--- config.mk ---
export PLATFORM = ihp-sg13g2
export DESIGN_NAME = pwm_data_feeder
export DESIGN_NICKNAME = d
export VERILOG_FILES = /design/src/rtl/pwm_pkg.sv /design/src/rtl/pwm_sync_fifo.sv /design/src/rtl/pwm_data_feeder.sv
export SDC_FILE = /design/constraint.sdc
export NUM_CORES = 1
export LEC_CHECK = 0
export ABC_AREA = 1
export BUFFER_PORTS_ARGS = -buffer_cell sg13g2_buf_1
export CORE_ASPECT_RATIO = 0.8
export CORE_MARGIN = 25
export CORE_UTILIZATION = 50
export DETAILED_ROUTE_END_ITERATION = 10
export PLACE_DENSITY_LB_ADDON = 0.25
export SLEW_MARGIN = 20
export SYNTH_ARGS = -nofsm -noshare
export SYNTH_HDL_FRONTEND = slang
export SYNTH_SLANG_ARGS = --single-unit
--- constraint.sdc ---
create_clock -name clk -period 1 [get_ports clk]
set_input_delay 0.15 -clock clk [delete_from_list [all_inputs] [get_ports clk]]
set_output_delay 0.15 -clock clk [all_outputs]
set_load 0.01 [all_outputs]
--- src/rtl/pwm_pkg.sv ---
// Shared defaults and the feeder state type for the PWM data feeder.
package pwm_pkg;
    localparam int DATA_W_DEF = 8;
    localparam int DEPTH_DEF  = 8;

    typedef enum logic [1:0] {
        IDLE    = 2'd0,
        ACTIVE  = 2'd1,
        STARVED = 2'd2
    } feeder_state_t;
endpackage

--- src/rtl/pwm_sync_fifo.sv ---
// Single-clock FIFO for the feeder. Provides the storage, the wrapping pointers, the occupancy count and the full/empty flags.
module pwm_sync_fifo #(
    parameter int DATA_W = 8,
    parameter int DEPTH  = 8
) (
    input  logic                     clk,
    input  logic                     rst,
    input  logic                     push,
    input  logic [DATA_W-1:0]        push_data,
    input  logic                     pop,
    output logic [DATA_W-1:0]        head,
    output logic [$clog2(DEPTH):0]   fill,
    output logic                     full,
    output logic                     empty
);
    localparam int AW = $clog2(DEPTH);
    localparam int FW = AW + 1;

    logic [DATA_W-1:0] mem [DEPTH];
    logic [AW-1:0]     wr_ptr;
    logic [AW-1:0]     rd_ptr;
    logic              do_push;
    logic              do_pop;

    assign full    = (fill == FW'(DEPTH));
    assign empty   = (fill == '0);
    assign do_push = push & ~full;
    assign do_pop  = pop & ~empty;
    assign head    = mem[rd_ptr];

    // Storage is not reset: resetting the pointers and fill is enough to discard the contents.
    always_ff @(posedge clk) begin
        if (do_push) mem[wr_ptr] <= push_data;
    end

    // Pointer width is log2(DEPTH), so the increment wraps modulo DEPTH.
    always_ff @(posedge clk or posedge rst) begin
        if (rst) begin
            wr_ptr <= '0;
            rd_ptr <= '0;
            fill   <= '0;
        end else begin
            if (do_push) wr_ptr <= wr_ptr + 1'b1;
            if (do_pop)  rd_ptr <= rd_ptr + 1'b1;
            case ({do_push, do_pop})
                2'b10:   fill <= fill + 1'b1;
                2'b01:   fill <= fill - 1'b1;
                default: fill <= fill;
            endcase
        end
    end
endmodule

--- src/rtl/pwm_data_feeder.sv ---
// Feeds one duty value per video line to a PWM stage. Pops the FIFO on each rising edge of hsync.
// Define PWM_FEEDER_UNDERRUN_CNT_EN to add a saturating 16-bit underrun_cnt output.
module pwm_data_feeder
    import pwm_pkg::*;
#(
    parameter int DATA_W = DATA_W_DEF,
    parameter int DEPTH  = DEPTH_DEF
) (
    input  logic                   clk,
    input  logic                   rst,
    input  logic [DATA_W-1:0]      wr_data,
    input  logic                   wr_valid,
    output logic                   wr_ready,
    input  logic                   hsync_in,
    output logic [DATA_W-1:0]      data,
    output logic                   hsync_out,
    output logic [$clog2(DEPTH):0] fill,
    output logic                   underrun
`ifdef PWM_FEEDER_UNDERRUN_CNT_EN
    ,
    output logic [15:0]            underrun_cnt
`endif
);
    feeder_state_t     state;
    logic              hsync_d1;
    logic              rise;
    logic              full;
    logic              empty;
    logic [DATA_W-1:0] head;

    assign wr_ready = ~full;
    assign rise     = hsync_in & ~hsync_d1;

    pwm_sync_fifo #(
        .DATA_W (DATA_W),
        .DEPTH  (DEPTH)
    ) u_fifo (
        .clk       (clk),
        .rst       (rst),
        .push      (wr_valid),
        .push_data (wr_data),
        .pop       (rise),
        .head      (head),
        .fill      (fill),
        .full      (full),
        .empty     (empty)
    );

    // hsync_out trails hsync_d1 by one cycle, so data is updated one cycle before hsync_out rises.
    always_ff @(posedge clk or posedge rst) begin
        if (rst) begin
            hsync_d1  <= 1'b0;
            hsync_out <= 1'b0;
        end else begin
            hsync_d1  <= hsync_in;
            hsync_out <= hsync_d1;
        end
    end

    always_ff @(posedge clk or posedge rst) begin
        if (rst) begin
            state    <= IDLE;
            data     <= '0;
            underrun <= 1'b0;
        end else if (rise) begin
            if (!empty) begin
                data  <= head;
                state <= ACTIVE;
            end else begin
                state    <= STARVED;
                underrun <= 1'b1;
            end
        end
    end

`ifdef PWM_FEEDER_UNDERRUN_CNT_EN
    always_ff @(posedge clk or posedge rst) begin
        if (rst)
            underrun_cnt <= '0;
        else if (rise && empty && underrun_cnt != 16'hFFFF)
            underrun_cnt <= underrun_cnt + 16'd1;
    end
`endif
endmodule

### Yosys cells after proc, flatten, opt, wreduce, memory -nomap -nowiden

Memory sizes are Yosys's and may differ from the RTL's. A register that Yosys moved wholly into a read port is not among the register bits.
Cells that the tools add are included.

| storage, ports and cells | value |
|---|---|
| bits in registers | 13 |
| RAM bits | 64 |
| memories kept | 1 |

Memories:

| name | words | bits a word | rd ports | clocked after memory_dff | wr ports | line | text |
|---|---|---|---|---|---|---|---|
| u_fifo.mem | 8 | 8 | 1 | 1 | 1 | pwm_sync_fifo.sv:19 | `logic [DATA_W-1:0] mem [DEPTH];` |

| cells by class | value |
|---|---|
| add/subtract/negate cells | 4 |
| equal/unequal tests | 3 |
| multiplexer cells | 3 |
| bitwise gates (word level) | 6 |
| reduce and logical (&&, ||, !) cells | 4 |

Operator list:

| kind | count |
|---|---|
| $pmux 4 s2 | 1 |
| $add 3x1->3 const B | 2 |
| $add 4x1->4 const B | 1 |
| $eq 4x4->1 const B | 1 |
| $logic_not 4->1 | 1 |
| $reduce_and 2->1 | 2 |
| $sub 4x1->4 const B | 1 |
| $and 1x1->1 | 3 |
| $not 1->1 | 3 |
| $eq 2x1->1 const B | 1 |
| $eq 2x2->1 const B | 1 |
| $mux 1 | 2 |
| $reduce_bool 2->1 | 1 |

### Depth between registers and ports, before layout

Gate-level depths: netlist (run 1).

| depth | value |
|---|---|
| depth after elaboration | 5 |
| depth in mapped cells | 10 |
| depth with buffers taken out | 10 |

### By module

From an unflattened synthesis (run 1), not the netlist that was laid out.

| second synthesis, totals | value |
|---|---|
| cell total of the unflattened synthesis | 425 |
| area, all modules | 7133.8 µm² |

Modules (own cells, without submodules):

| module | instances | cells an instance | area an instance (µm²) | sequential area each (µm²) |
|---|---|---|---|---|
| pwm_sync_fifo | 1 | 381 | 6326.4 | 3625.2 |
| pwm_data_feeder | 1 | 44 | 807.4 | 538.9 |

### Worst setup path after synthesis (run 1)

OpenSTA, ideal clock, no wires.

| path | value |
|---|---|
| path kind | reg-to-reg |
| from | reg u_fifo.fill[0] |
| to | mem u_fifo.mem[1][5] |
| arrival | 996 ps |
| data required time | 874 ps |
| slack | -123 ps |
| cell stages (with the launch flop) | 10 |
| path buffers | 1 |
| period minus slack after synthesis | 1123 ps |
| cell sequence | dfrbpq_1 > nor2_2 > nand2_2 > nor2b_2 > nor2b_2 > nand3_1 > nor2_2 > buf_8 > nand2_2 > o21ai_1 |

| on the way | value |
|---|---|
| longest elaborated chain between the ends | 5 |

Ends and longest elaborated chain:

| element | line | text |
|---|---|---|
| from (decl) | pwm_sync_fifo.sv:12 | `output logic [$clog2(DEPTH):0] fill,` |
| from (signal assigned) | pwm_sync_fifo.sv:46 | `2'b10: fill <= fill + 1'b1;` |
| from (signal assigned) | pwm_sync_fifo.sv:47 | `2'b01: fill <= fill - 1'b1;` |
| from (signal assigned) | pwm_sync_fifo.sv:48 | `default: fill <= fill;` |
| $eq 4x4->1 | pwm_sync_fifo.sv:25 | `assign full = (fill == FW'(DEPTH));` |
| $not 1->1 | pwm_sync_fifo.sv:27 | `assign do_push = push & ~full;` |
| $and 1x1->1 | pwm_sync_fifo.sv:27 |  |
| $mux 1 | pwm_sync_fifo.sv:33 | `if (do_push) mem[wr_ptr] <= push_data;` |
| $mux 1 (implied by the code) | pwm_sync_fifo.sv:33 |  |
| to (decl) | pwm_sync_fifo.sv:19 |  |

No other way between the ends.

### Final worst setup path (run 1)

| path | value |
|---|---|
| from | reg u_fifo.fill[2] |
| to | mem u_fifo.mem[4][0] |

The elaborated chain is that of the path after synthesis.

==> flow_metrics.env, run 1 <==
export IMPL_yosysUniqueCellTypes=24
export IMPL_outcome="complete, but fails checks"
export IMPL_period_minus_slack_ns=1.168
export IMPL_initial_core_util_pct=52.47
export IMPL_skew_ns=0.006385
export IMPL_wl_per_cell_um=23.42
export IMPL_setup_slack_ns=-0.1681
export IMPL_drt_antenna_violating_nets=0
export IMPL_synth_warnings=1
export IMPL_nNetsFinal=630
export IMPL_wl_mm=14.68
export IMPL_cp_buffers_inverters=5
export IMPL_cellLeakagePower_nw=317.4
export IMPL_synth_top_area_cell="dfrbpq_1"
export IMPL_intPower_w=0.01018
export IMPL_startpoint_type="flop"
export IMPL_drv_fanout=1
export IMPL_final_cell_area_mm2=0.009769
export IMPL_dr_pass1_iters=4
export IMPL_setup_viol=81
export IMPL_pwr_share_seq_pct=52.3
export IMPL_violations="fanout limit, setup timing"
export IMPL_fin_tns_setup_ns=-8.483
export IMPL_gp_routability_congestion=0.4790
export IMPL_die_area_mm2=0.02867
export IMPL_cp_arrival_ns=1.38
export IMPL_rsz0062_at_grt="yes"
export IMPL_grt_overflow_total=0
export IMPL_antenna_found_initial=0
export IMPL_slew_headroom_pct=88.93
export IMPL_grt_pass1_wl_mm=22.20
export IMPL_rows=27
export IMPL_hold_violations=0
export IMPL_p_clk_share_pct=15.2
export IMPL_required_ns=1.21
export IMPL_syn_to_final_growth_pct=37.70
export IMPL_cpMaxStageDelayCell="dfrbpq_2"
export IMPL_fmax_mhz=856.1
export IMPL_cts_num_sinks=85
export IMPL_layout_common_cells="81 x dfrbpq_1, 70 x buf_1, 64 x tiehi"
export IMPL_synth_seq_cells=85
export IMPL_placed_cells=569
export IMPL_cts_made_buffers=17
export IMPL_route_detailed_drc=0
export IMPL_ir_worst_vdd_v=0.01497
export IMPL_io_buffers=26
export IMPL_first_global_vias=3606
export IMPL_cap_violations=0
export IMPL_path_class="reg2reg"
export IMPL_h_tree_depth=4
export IMPL_yosysSeqAreaShare_pct=58.70
export IMPL_vias=3437
export IMPL_worstPathMaxFanout=8
export IMPL_pin_count=27
export IMPL_syn_cell_area_mm2=0.007094
export IMPL_p_switching_w=0.003960
export IMPL_grt_max_degree=17
export IMPL_pwr_density_cell_mw_per_mm2=1448
export IMPL_yosysTopAreaCellShare_pct=58.70
export IMPL_synth_main_ff_cell="dfrbpq_1"
export IMPL_syn_avg_cell_area_um2=16.81
export IMPL_crit_family="buffers and inverters"
export IMPL_critical_path_cell_chain="inv_8, buf_16, nand3_1, buf_1, nand2_2, nor4_2, buf_2, buf_8, nor2_1, a21oi_1"
export IMPL_antenna_cells=0
export IMPL_dp_hpwl_mm=10.23
export IMPL_clock_path_buffers=2
export IMPL_power_frac_comb_pct=32.5
export IMPL_fillCellCount=570
export IMPL_tapCellCount=0
export IMPL_clk_latency_ns=0.34
export IMPL_drtIter0Drc=229
export IMPL_slew_viol_final=0
export IMPL_power_w=0.01414
export IMPL_critPathCaptureType="flop"
export IMPL_max_stage_delay_ns=0.22
export IMPL_core_area_mm2=0.01352
export IMPL_track_usage_pct=6.826
export IMPL_final_instance_count_excl_fill=627
export IMPL_cts_root_buf="buf_4"
export IMPL_synth_area_leaders="dfrbpq_1 59%, a21oi_1 7.9%, o21ai_1 6.8%, nand2_1 5.4%, nor2_1 4.1%"
export IMPL_min_delay_path_class="in2reg"
export IMPL_die_h_um=156.5
export IMPL_drive_gt1_share_pct=29.19
export IMPL_synthCells=422
export IMPL_path_clk_slew_ns=0.04
export IMPL_swShare_pct=27.99
export IMPL_viasPerCell=5.482
export IMPL_place_area_mm2=0.008343
export IMPL_min_period_over_period_pct=116.8
export IMPL_die_w_um=183.2
export IMPL_layout_commonest_cell="dfrbpq_1"
export IMPL_cts_tree="built"
export IMPL_worstMarginPinSlew_ns=0.2777
## synthesized netlist by cell type (2+ instances only)
cell type   n
dfrbpq_1   85
a21oi_1    62
nand2_1    53
o21ai_1    53
inv_1      43
nor2_1     40
nand3_1    27
nand2_2     8
buf_1       7
buf_2       7
a22oi_1     6
xnor2_1     6
nor2_2      5
buf_8       4
nor2b_2     3
mux2_1      2
nor2b_1     2
nor3_2      2
nor4_2      2
## final timing paths
check | from | to | slack, ns | cells after the start
min | wr_data[6] | u_fifo.mem[5][6] | 0.03 | 3
max | u_fifo.fill[2] | u_fifo.mem[4][0] | -0.17 | 10
max reg2reg | u_fifo.fill[2] | u_fifo.mem[4][0] | -0.17 | 10
max in group asynchronous | rst | u_fifo.fill[1] | 0.60 | 3
min reg2reg | hsync_d1 | hsync_out | 0.22 | 0
min in group asynchronous | rst | hsync_d1 | 0.14 | 2
## logic make-up after synthesis
group                  after synthesis  synth area share [%]
flip-flops                          85                 58.70
XOR/XNOR                             7                 1.432
other                                1                0.1023
AND/OR/NAND/NOR                    143                 16.96
multiplexers                         2                0.5115
buffers and inverters               62                 6.496
AO/OA/AOI/OAI                      122                 15.80
## registers in the layout, indices dropped and copies added, names as in the netlist
register,flops
data,8
hsync_d1,1
hsync_out,1
u_fifo.fill,4
u_fifo.mem,64
u_fifo.rd_ptr,3
u_fifo.wr_ptr,3
underrun,1
## tightest hold or removal path, delay by kind of cell
kind / cells / cell delay, ns
simple gates: 1 / 0.05
compound gates: 1 / 0.03
buf+inv: 1 / 0.10
## per-stage QoR
stage	setup slack, ns	util, %	hold slack (ns)
floorplan	-0.06838	-	0.1822
global placement	-0.09539	61.70	0.2000
detailed placement	-0.1374	61.70	0.2029
CTS	-0.1406	69.35	0.004014
global route	-0.2365	72.25	0.02612
finish	-0.1681	72.25	0.03083
## power groups by stage
stage                     Clock, W  Combinational (W)  Sequential (W)
after CTS                  0.00218            0.00409         0.00738
after global routing       0.00233            0.00506         0.00752
after floorplan                  0            0.00229         0.00729
after global placement           0            0.00352         0.00734
final                      0.00215            0.00459         0.00740
after detailed placement         0            0.00364         0.00737
## cell type report
cell class,count,area (um^2),share of cell area (%)
flip-flops and latches,85,4171,42.70
multi-input cells,274,2816,28.83
tie cells,64,464.5,4.755
clock buffers,17,391.9,4.012
repair buffers,132,1611,16.49
clock inverters,11,59.88,0.6129
inverters,44,254.0,2.600
## per-layer routing
| metal | global-route usage [%] | vias to the layer above | wire length (um) |
|---|---|---|---|
| Metal1 | - | 1795 | - |
| Metal2 | 16.03 | 1552 | 7494 |
| Metal4 | 0 | 3 | 495 |
| Metal5 | 0 | - | 22 |
| Metal3 | 11.75 | 87 | 6671 |
## repair_timing
action / CTS / global route
hold endpoints to repair: 5 / 2
resized for setup: 81 / 47
endpoints found under the setup margin: 67 / 83
pin swaps: 11 / 16
setup buffers: 17 / 16
hold buffers: 4 / 2
Note: power is estimated with default switching activity, not from simulation.
==> run 2: changes to the inputs <==
--- a/config.mk
+++ b/config.mk
@@ -11,6 +11,7 @@
 export CORE_MARGIN = 25
 export CORE_UTILIZATION = 50
 export DETAILED_ROUTE_END_ITERATION = 10
+export MAX_ROUTING_LAYER = Metal4
 export PLACE_DENSITY_LB_ADDON = 0.25
 export SLEW_MARGIN = 20
 export SYNTH_ARGS = -nofsm -noshare
==> run 2 against run 1 <==
- the flow still finishes with violations (fanout limit, setup timing)
- final cell count rose by 0.64%
- first-iteration DRC count fell by 23%
- total power fell by 0.49%
- global-route usage rose by 2.7 points
- wire length fell by 1.7%
- register-to-register slack got worse by 0.03 ns
- worst hold slack got worse by 0.0027 ns
- critical path depth did not move
- critical path type unchanged
- critical endpoint unchanged
- highest routed layer is now Metal4
==> flow_metrics.env, run 2 (synthesized netlist as in run 1, its figures left out) <==
export IMPL_antenna_cells=0
export IMPL_syn_to_final_growth_pct=37.06
export IMPL_clk_latency_ns=0.34
export IMPL_antenna_found_initial=0
export IMPL_core_area_mm2=0.01352
export IMPL_final_instance_count_excl_fill=631
export IMPL_dp_hpwl_mm=10.23
export IMPL_grt_overflow_total=0
export IMPL_dr_pass1_iters=4
export IMPL_setup_viol=77
export IMPL_rows=27
export IMPL_cp_buffers_inverters=5
export IMPL_outcome="complete, but fails checks"
export IMPL_routed_wl_metal3_mm=6.653
export IMPL_regArea_mm2=0.004173
export IMPL_gp_routability_congestion=0.5889
export IMPL_initial_core_util_pct=52.47
export IMPL_tapCellCount=0
export IMPL_clock_path_buffers=2
export IMPL_top_regs="u_fifo.mem (64), data (8), u_fifo.fill (4)"
export IMPL_grt_pass1_wl_mm=22.28
export IMPL_worstPathMaxFanout=8
export IMPL_ir_worst_vdd_v=0.01517
export IMPL_slew_headroom_pct=88.74
export IMPL_cpMaxStageDelayCell="dfrbpq_2"
export IMPL_track_usage_pct=9.509
export IMPL_drt_antenna_violating_nets=0
export IMPL_slew_viol_final=0
export IMPL_setup_slack_ns=-0.1935
export IMPL_grt_max_degree=17
export IMPL_crit_family="buffers and inverters"
export IMPL_hold_worst_slack_ns=0.02809
export IMPL_pwr_density_cell_mw_per_mm2=1448
export IMPL_path_clk_slew_ns=0.04
export IMPL_period_minus_slack_ns=1.193
export IMPL_drt_metal2_wl_mm=7.371
export IMPL_vias=3425
export IMPL_path_class="reg2reg"
export IMPL_cts_num_sinks=85
export IMPL_top_register="u_fifo.mem"
export IMPL_cts_root_buf="buf_4"
export IMPL_dr_wl_metal4_um=407
export IMPL_io_buffers=26
export IMPL_max_stage_delay_ns=0.22
export IMPL_cts_made_buffers=17
export IMPL_multi_input_area_mm2=0.002800
export IMPL_h_tree_depth=4
export IMPL_wl_mm=14.43
export IMPL_die_h_um=156.5
export IMPL_min_period_over_period_pct=119.3
export IMPL_die_w_um=183.2
export IMPL_required_ns=1.20
export IMPL_die_area_mm2=0.02867
export IMPL_crit_start="u_fifo.fill[2]"
export IMPL_wl_per_cell_um=22.87
export IMPL_cp_arrival_ns=1.40
export IMPL_cap_violations=0
export IMPL_fillCellCount=578
export IMPL_route_detailed_drc=0
export IMPL_min_from="wr_data[3]"
export IMPL_min_delay_path_class="in2reg"
export IMPL_routed_top_layer="Metal4"
export IMPL_hold_violations=0
export IMPL_viasPerCell=5.428
export IMPL_startpoint_type="flop"
export IMPL_critical_path_cell_chain="inv_8, buf_8, nand3_1, buf_1, nand2_2, nor4_2, buf_2, buf_8, nor2_1, a21oi_1"
export IMPL_layout_common_cells="80 x dfrbpq_1, 79 x buf_1, 64 x tiehi"
export IMPL_fin_tns_setup_ns=-8.227
export IMPL_crit_top_cell="buf_8"
export IMPL_placed_cells=569
export IMPL_skew_ns=0.003206
export IMPL_layout_commonest_cell="dfrbpq_1"
export IMPL_first_global_vias=3626
export IMPL_largest_reg_flops=64
export IMPL_critPathCaptureType="flop"
export IMPL_violations="fanout limit, setup timing"
export IMPL_fmax_mhz=837.9
export IMPL_worstMarginPinSlew_ns=0.2822
export IMPL_pin_count=27
export IMPL_drive_gt1_share_pct=27.73
export IMPL_cts_tree="built"
export IMPL_r2r_start="u_fifo.fill[2]"
export IMPL_drv_fanout=1
export IMPL_cellLeakagePower_nw=317.4
export IMPL_rsz0062_at_grt="yes"
export IMPL_drtIter0Drc=176
export IMPL_nNetsFinal=634
## run 2: changes by cell type in the layout (fill, tap and decap cells not counted), sizes merged
cell | previous run | this run
buf | 143 | 147
## run 2: final cells by class
| class | count | share of cell area, % |
|---|---|---|
| Sequential cell | 85 | 42.92 |
| Multi-Input combinational cell | 274 | 28.79 |
| Timing Repair Buffer | 136 | 16.25 |
| Tie cell | 64 | 4.777 |
| Clock buffer | 17 | 4.031 |
| Inverter | 44 | 2.612 |
| Clock inverter | 11 | 0.6158 |
## run 2: layer usage
metal	vias up	GRT usage [%]
Metal3	80	11.87
Metal4	0	0
Metal5	-	-
Metal2	1535	15.90
Metal1	1810	-
## run 2: power by group
part / internal, W / total [W] / switching, W
sequential: 0.00682 / 0.00740 / 0.000586
clock: 0.00124 / 0.00215 / 0.000911
combinational: 0.00208 / 0.00452 / 0.00244
total: 0.0101 / 0.0141 / 0.00394
## run 2: repair_timing
action,4_1_cts,5_1_grt
hold buffers,4,2
hold endpoints to repair,5,2
pin swaps,11,17
setup buffers,17,16
endpoints found under the setup margin,67,83
gates resized for setup,81,37
## run 2: worst paths after layout
path / end / slack, ns / depth (start not counted)
max: u_fifo.mem[4][0] / -0.19 / 10
min: u_fifo.mem[5][3] / 0.03 / 3
max reg2reg: u_fifo.mem[4][0] / -0.19 / 10
min reg2reg: hsync_out / 0.22 / 0
max in group asynchronous: u_fifo.fill[0] / 0.61 / 3
min in group asynchronous: underrun / 0.14 / 2
## run 2: worst register-to-register path: stages (launching register included)
cell	delay, ns
dfrbpq_2	0.22
inv_8	0.03
buf_8	0.07
nand3_1	0.05
buf_1	0.09
nand2_2	0.09
nor4_2	0.18
buf_2	0.14
buf_8	0.08
nor2_1	0.04
a21oi_1	0.07
## run 2: stage by stage
step           area [um^2]  setup slack (ns)  util [%]  power [W]
2_1_floorplan         7642          -0.06838         -   0.009577
3_3_place_gp          8343          -0.09539     61.70    0.01086
3_5_place_dp          8343           -0.1374     61.70    0.01101
4_1_cts               9377           -0.1406     69.35    0.01365
5_1_grt               9723           -0.2279     71.91    0.01484
6_report              9723           -0.1935     71.91    0.01408
==> run 3: changes to the inputs <==
--- a/config.mk
+++ b/config.mk
@@ -10,6 +10,7 @@
 export CORE_ASPECT_RATIO = 0.8
 export CORE_MARGIN = 25
 export CORE_UTILIZATION = 50
+export CTS_BUF_LIST = sg13g2_buf_8
 export DETAILED_ROUTE_END_ITERATION = 10
 export MAX_ROUTING_LAYER = Metal4
 export PLACE_DENSITY_LB_ADDON = 0.25
==> run 3 against run 2 <==
- the run still ends with fanout limit, setup timing unresolved
- design area up 0.77%
- first-iteration DRC count down 2.8%
- final cell count fell by 1.1%
- total power up 2.2%
- register-to-register slack improved by 0.07 ns
- sequential share of layout area is 0.31 points lower
- utilization is 0.55 points higher
- clock power hardly changed
- non-clock buffer count is 7 lower
- maximum frequency up 6.4%
- die area is the same
- global-route usage fell by 0.14 points
- critical endpoint is now u_fifo.fill[0]
- largest power group unchanged
==> flow_metrics.env, run 3 (synthesized netlist as in run 1, its figures left out) <==
export IMPL_outcome="complete, but fails checks"
export IMPL_violations="fanout limit, setup timing"
export IMPL_syn_to_final_growth_pct=38.11
export IMPL_regArea_mm2=0.004175
export IMPL_die_w_um=183.2
export IMPL_top_regs="u_fifo.mem (64), data (8), u_fifo.fill (4)"
export IMPL_critical_path_cell_chain="nor2_2, buf_2, nand3_1, nand2_2, buf_2, nand2_2, buf_2, nand2_2, xor2_1"
export IMPL_hold_violations=0
export IMPL_wl_per_cell_um=23.21
export IMPL_ir_worst_vdd_v=0.01532
export IMPL_hold_worst_slack_ns=0.1249
export IMPL_skew_ns=0.003373
export IMPL_min_delay_path_class="in2reg"
export IMPL_layout_commonest_cell="dfrbpq_1"
export IMPL_critPathCaptureType="flop"
export IMPL_wl_mm=14.48
export IMPL_cpMaxStageDelayCell="dfrbpq_2"
export IMPL_vias=3416
export IMPL_nNetsFinal=627
export IMPL_die_h_um=156.5
export IMPL_drv_fanout=1
export IMPL_grt_busiest_layer="Metal2"
export IMPL_dp_hpwl_mm=10.23
export IMPL_grt_util_metal3_pct=11.78
export IMPL_setup_slack_ns=-0.1220
export IMPL_grt_overflow_total=0
export IMPL_cellLeakagePower_nw=317.0
export IMPL_clk_latency_ns=0.23
export IMPL_core_area_mm2=0.01352
export IMPL_drive_gt1_share_pct=31.89
export IMPL_cts_made_buffers=17
export IMPL_initial_core_util_pct=52.47
export IMPL_dr_wl_metal4_um=461
export IMPL_cts_root_buf="buf_8"
export IMPL_final_instance_count_excl_fill=624
export IMPL_die_area_mm2=0.02867
export IMPL_use_metal4_pct=0
export IMPL_fmax_mhz=891.3
export IMPL_cts_tree="built"
export IMPL_fillCellCount=565
export IMPL_cap_violations=0
export IMPL_drtIter0Drc=171
export IMPL_dr_pass1_iters=5
export IMPL_grt_max_degree=17
export IMPL_viasPerCell=5.474
export IMPL_drt_metal2_wl_mm=7.386
export IMPL_clock_path_buffers=2
export IMPL_grt_use_metal2_pct=15.57
export IMPL_route_detailed_drc=0
export IMPL_track_usage_pct=9.370
export IMPL_rsz0062_at_grt="yes"
export IMPL_setup_viol=64
export IMPL_placed_cells=569
export IMPL_gp_routability_congestion=0.5889
export IMPL_path_clk_slew_ns=0.03
export IMPL_startpoint_type="flop"
export IMPL_cp_arrival_ns=1.22
export IMPL_pin_count=27
export IMPL_period_minus_slack_ns=1.122
export IMPL_drt_antenna_violating_nets=0
export IMPL_path_class="reg2reg"
export IMPL_h_tree_depth=4
export IMPL_min_period_over_period_pct=112.2
export IMPL_antenna_cells=0
export IMPL_tapCellCount=0
export IMPL_fin_tns_setup_ns=-4.476
export IMPL_multi_input_area_mm2=0.002867
export IMPL_first_global_vias=3591
export IMPL_cts_num_sinks=85
export IMPL_pwr_density_cell_mw_per_mm2=1469
export IMPL_required_ns=1.10
export IMPL_top_register="u_fifo.mem"
export IMPL_worstPathMaxFanout=4
export IMPL_rows=27
export IMPL_slew_headroom_pct=88.62
export IMPL_io_buffers=26
export IMPL_power_w=0.01439
export IMPL_worstMarginPinSlew_ns=0.2853
export IMPL_layout_common_cells="79 x dfrbpq_1, 70 x buf_1, 64 x tiehi"
export IMPL_antenna_found_initial=0
export IMPL_slew_viol_final=0
export IMPL_routed_wl_metal3_mm=6.632
export IMPL_max_stage_delay_ns=0.19
export IMPL_grt_pass1_wl_mm=22.03
export IMPL_largest_reg_flops=64
==> run 3: changes by cell type in the layout (fill, tap and decap cells not counted), sizes merged <==
cell	delta
buf	-2
dlygate4sd3	-5
==> run 3: worst paths after layout <==
check / from / to / slack, ns / depth (start not counted)
worst min register to register: hsync_d1 / hsync_out / 0.22 / 0
max in group asynchronous: rst / u_fifo.fill[1] / 0.50 / 3
worst max-delay path: u_fifo.fill[1] / u_fifo.fill[0] / -0.12 / 9
worst max register to register: u_fifo.fill[1] / u_fifo.fill[0] / -0.12 / 9
min in group asynchronous: rst / hsync_d1 / 0.25 / 2
worst min-delay path: wr_data[3] / u_fifo.mem[1][3] / 0.12 / 3
==> run 3: final cells by class <==
class	count	share of cell area, %
Sequential cell	85	42.61
Multi-Input combinational cell	274	29.26
Timing Repair Buffer	129	16.07
Tie cell	64	4.741
Clock buffer	17	4.093
Inverter	44	2.611
Clock inverter	11	0.6111
==> run 3: timing repair <==
action	in CTS	in global routing
setup buffers	18	16
hold endpoints to repair	0	1
cloned	0	0
pin swaps	14	24
endpoints found under the setup margin	66	82
gates resized for setup	79	71
hold buffers	0	1
==> run 3: report_power, final <==
part / internal (W) / switching, W
combinational: 0.00226 / 0.00251
clock: 0.00127 / 0.000909
sequential: 0.00683 / 0.000615
total: 0.0104 / 0.00403
==> run 3: per-stage QoR <==
| step | util, % | setup slack (ns) | cell area (um^2) |
|---|---|---|---|
| floorplan | - | -0.06838 | 7642 |
| global placement | 61.70 | -0.09539 | 8343 |
| detailed placement | 61.70 | -0.1374 | 8343 |
| CTS | 68.92 | -0.1323 | 9319 |
| global route | 72.46 | -0.1947 | 9798 |
| finish | 72.46 | -0.1220 | 9798 |
==> run 3: layer usage <==
layer	up-vias	part of all wire, %
Metal5	-	0
Metal4	0	3.2
Metal3	76	46
Metal2	1549	51
Metal1	1791	-
==> run 3: worst max-delay path, delay by kind of cell, from the launching register on <==
kind | cells | cell delay [ns]
buf+inv | 3 | 0.31
flops | 1 | 0.19
xor+xnor | 1 | 0.10
simple gates | 5 | 0.40
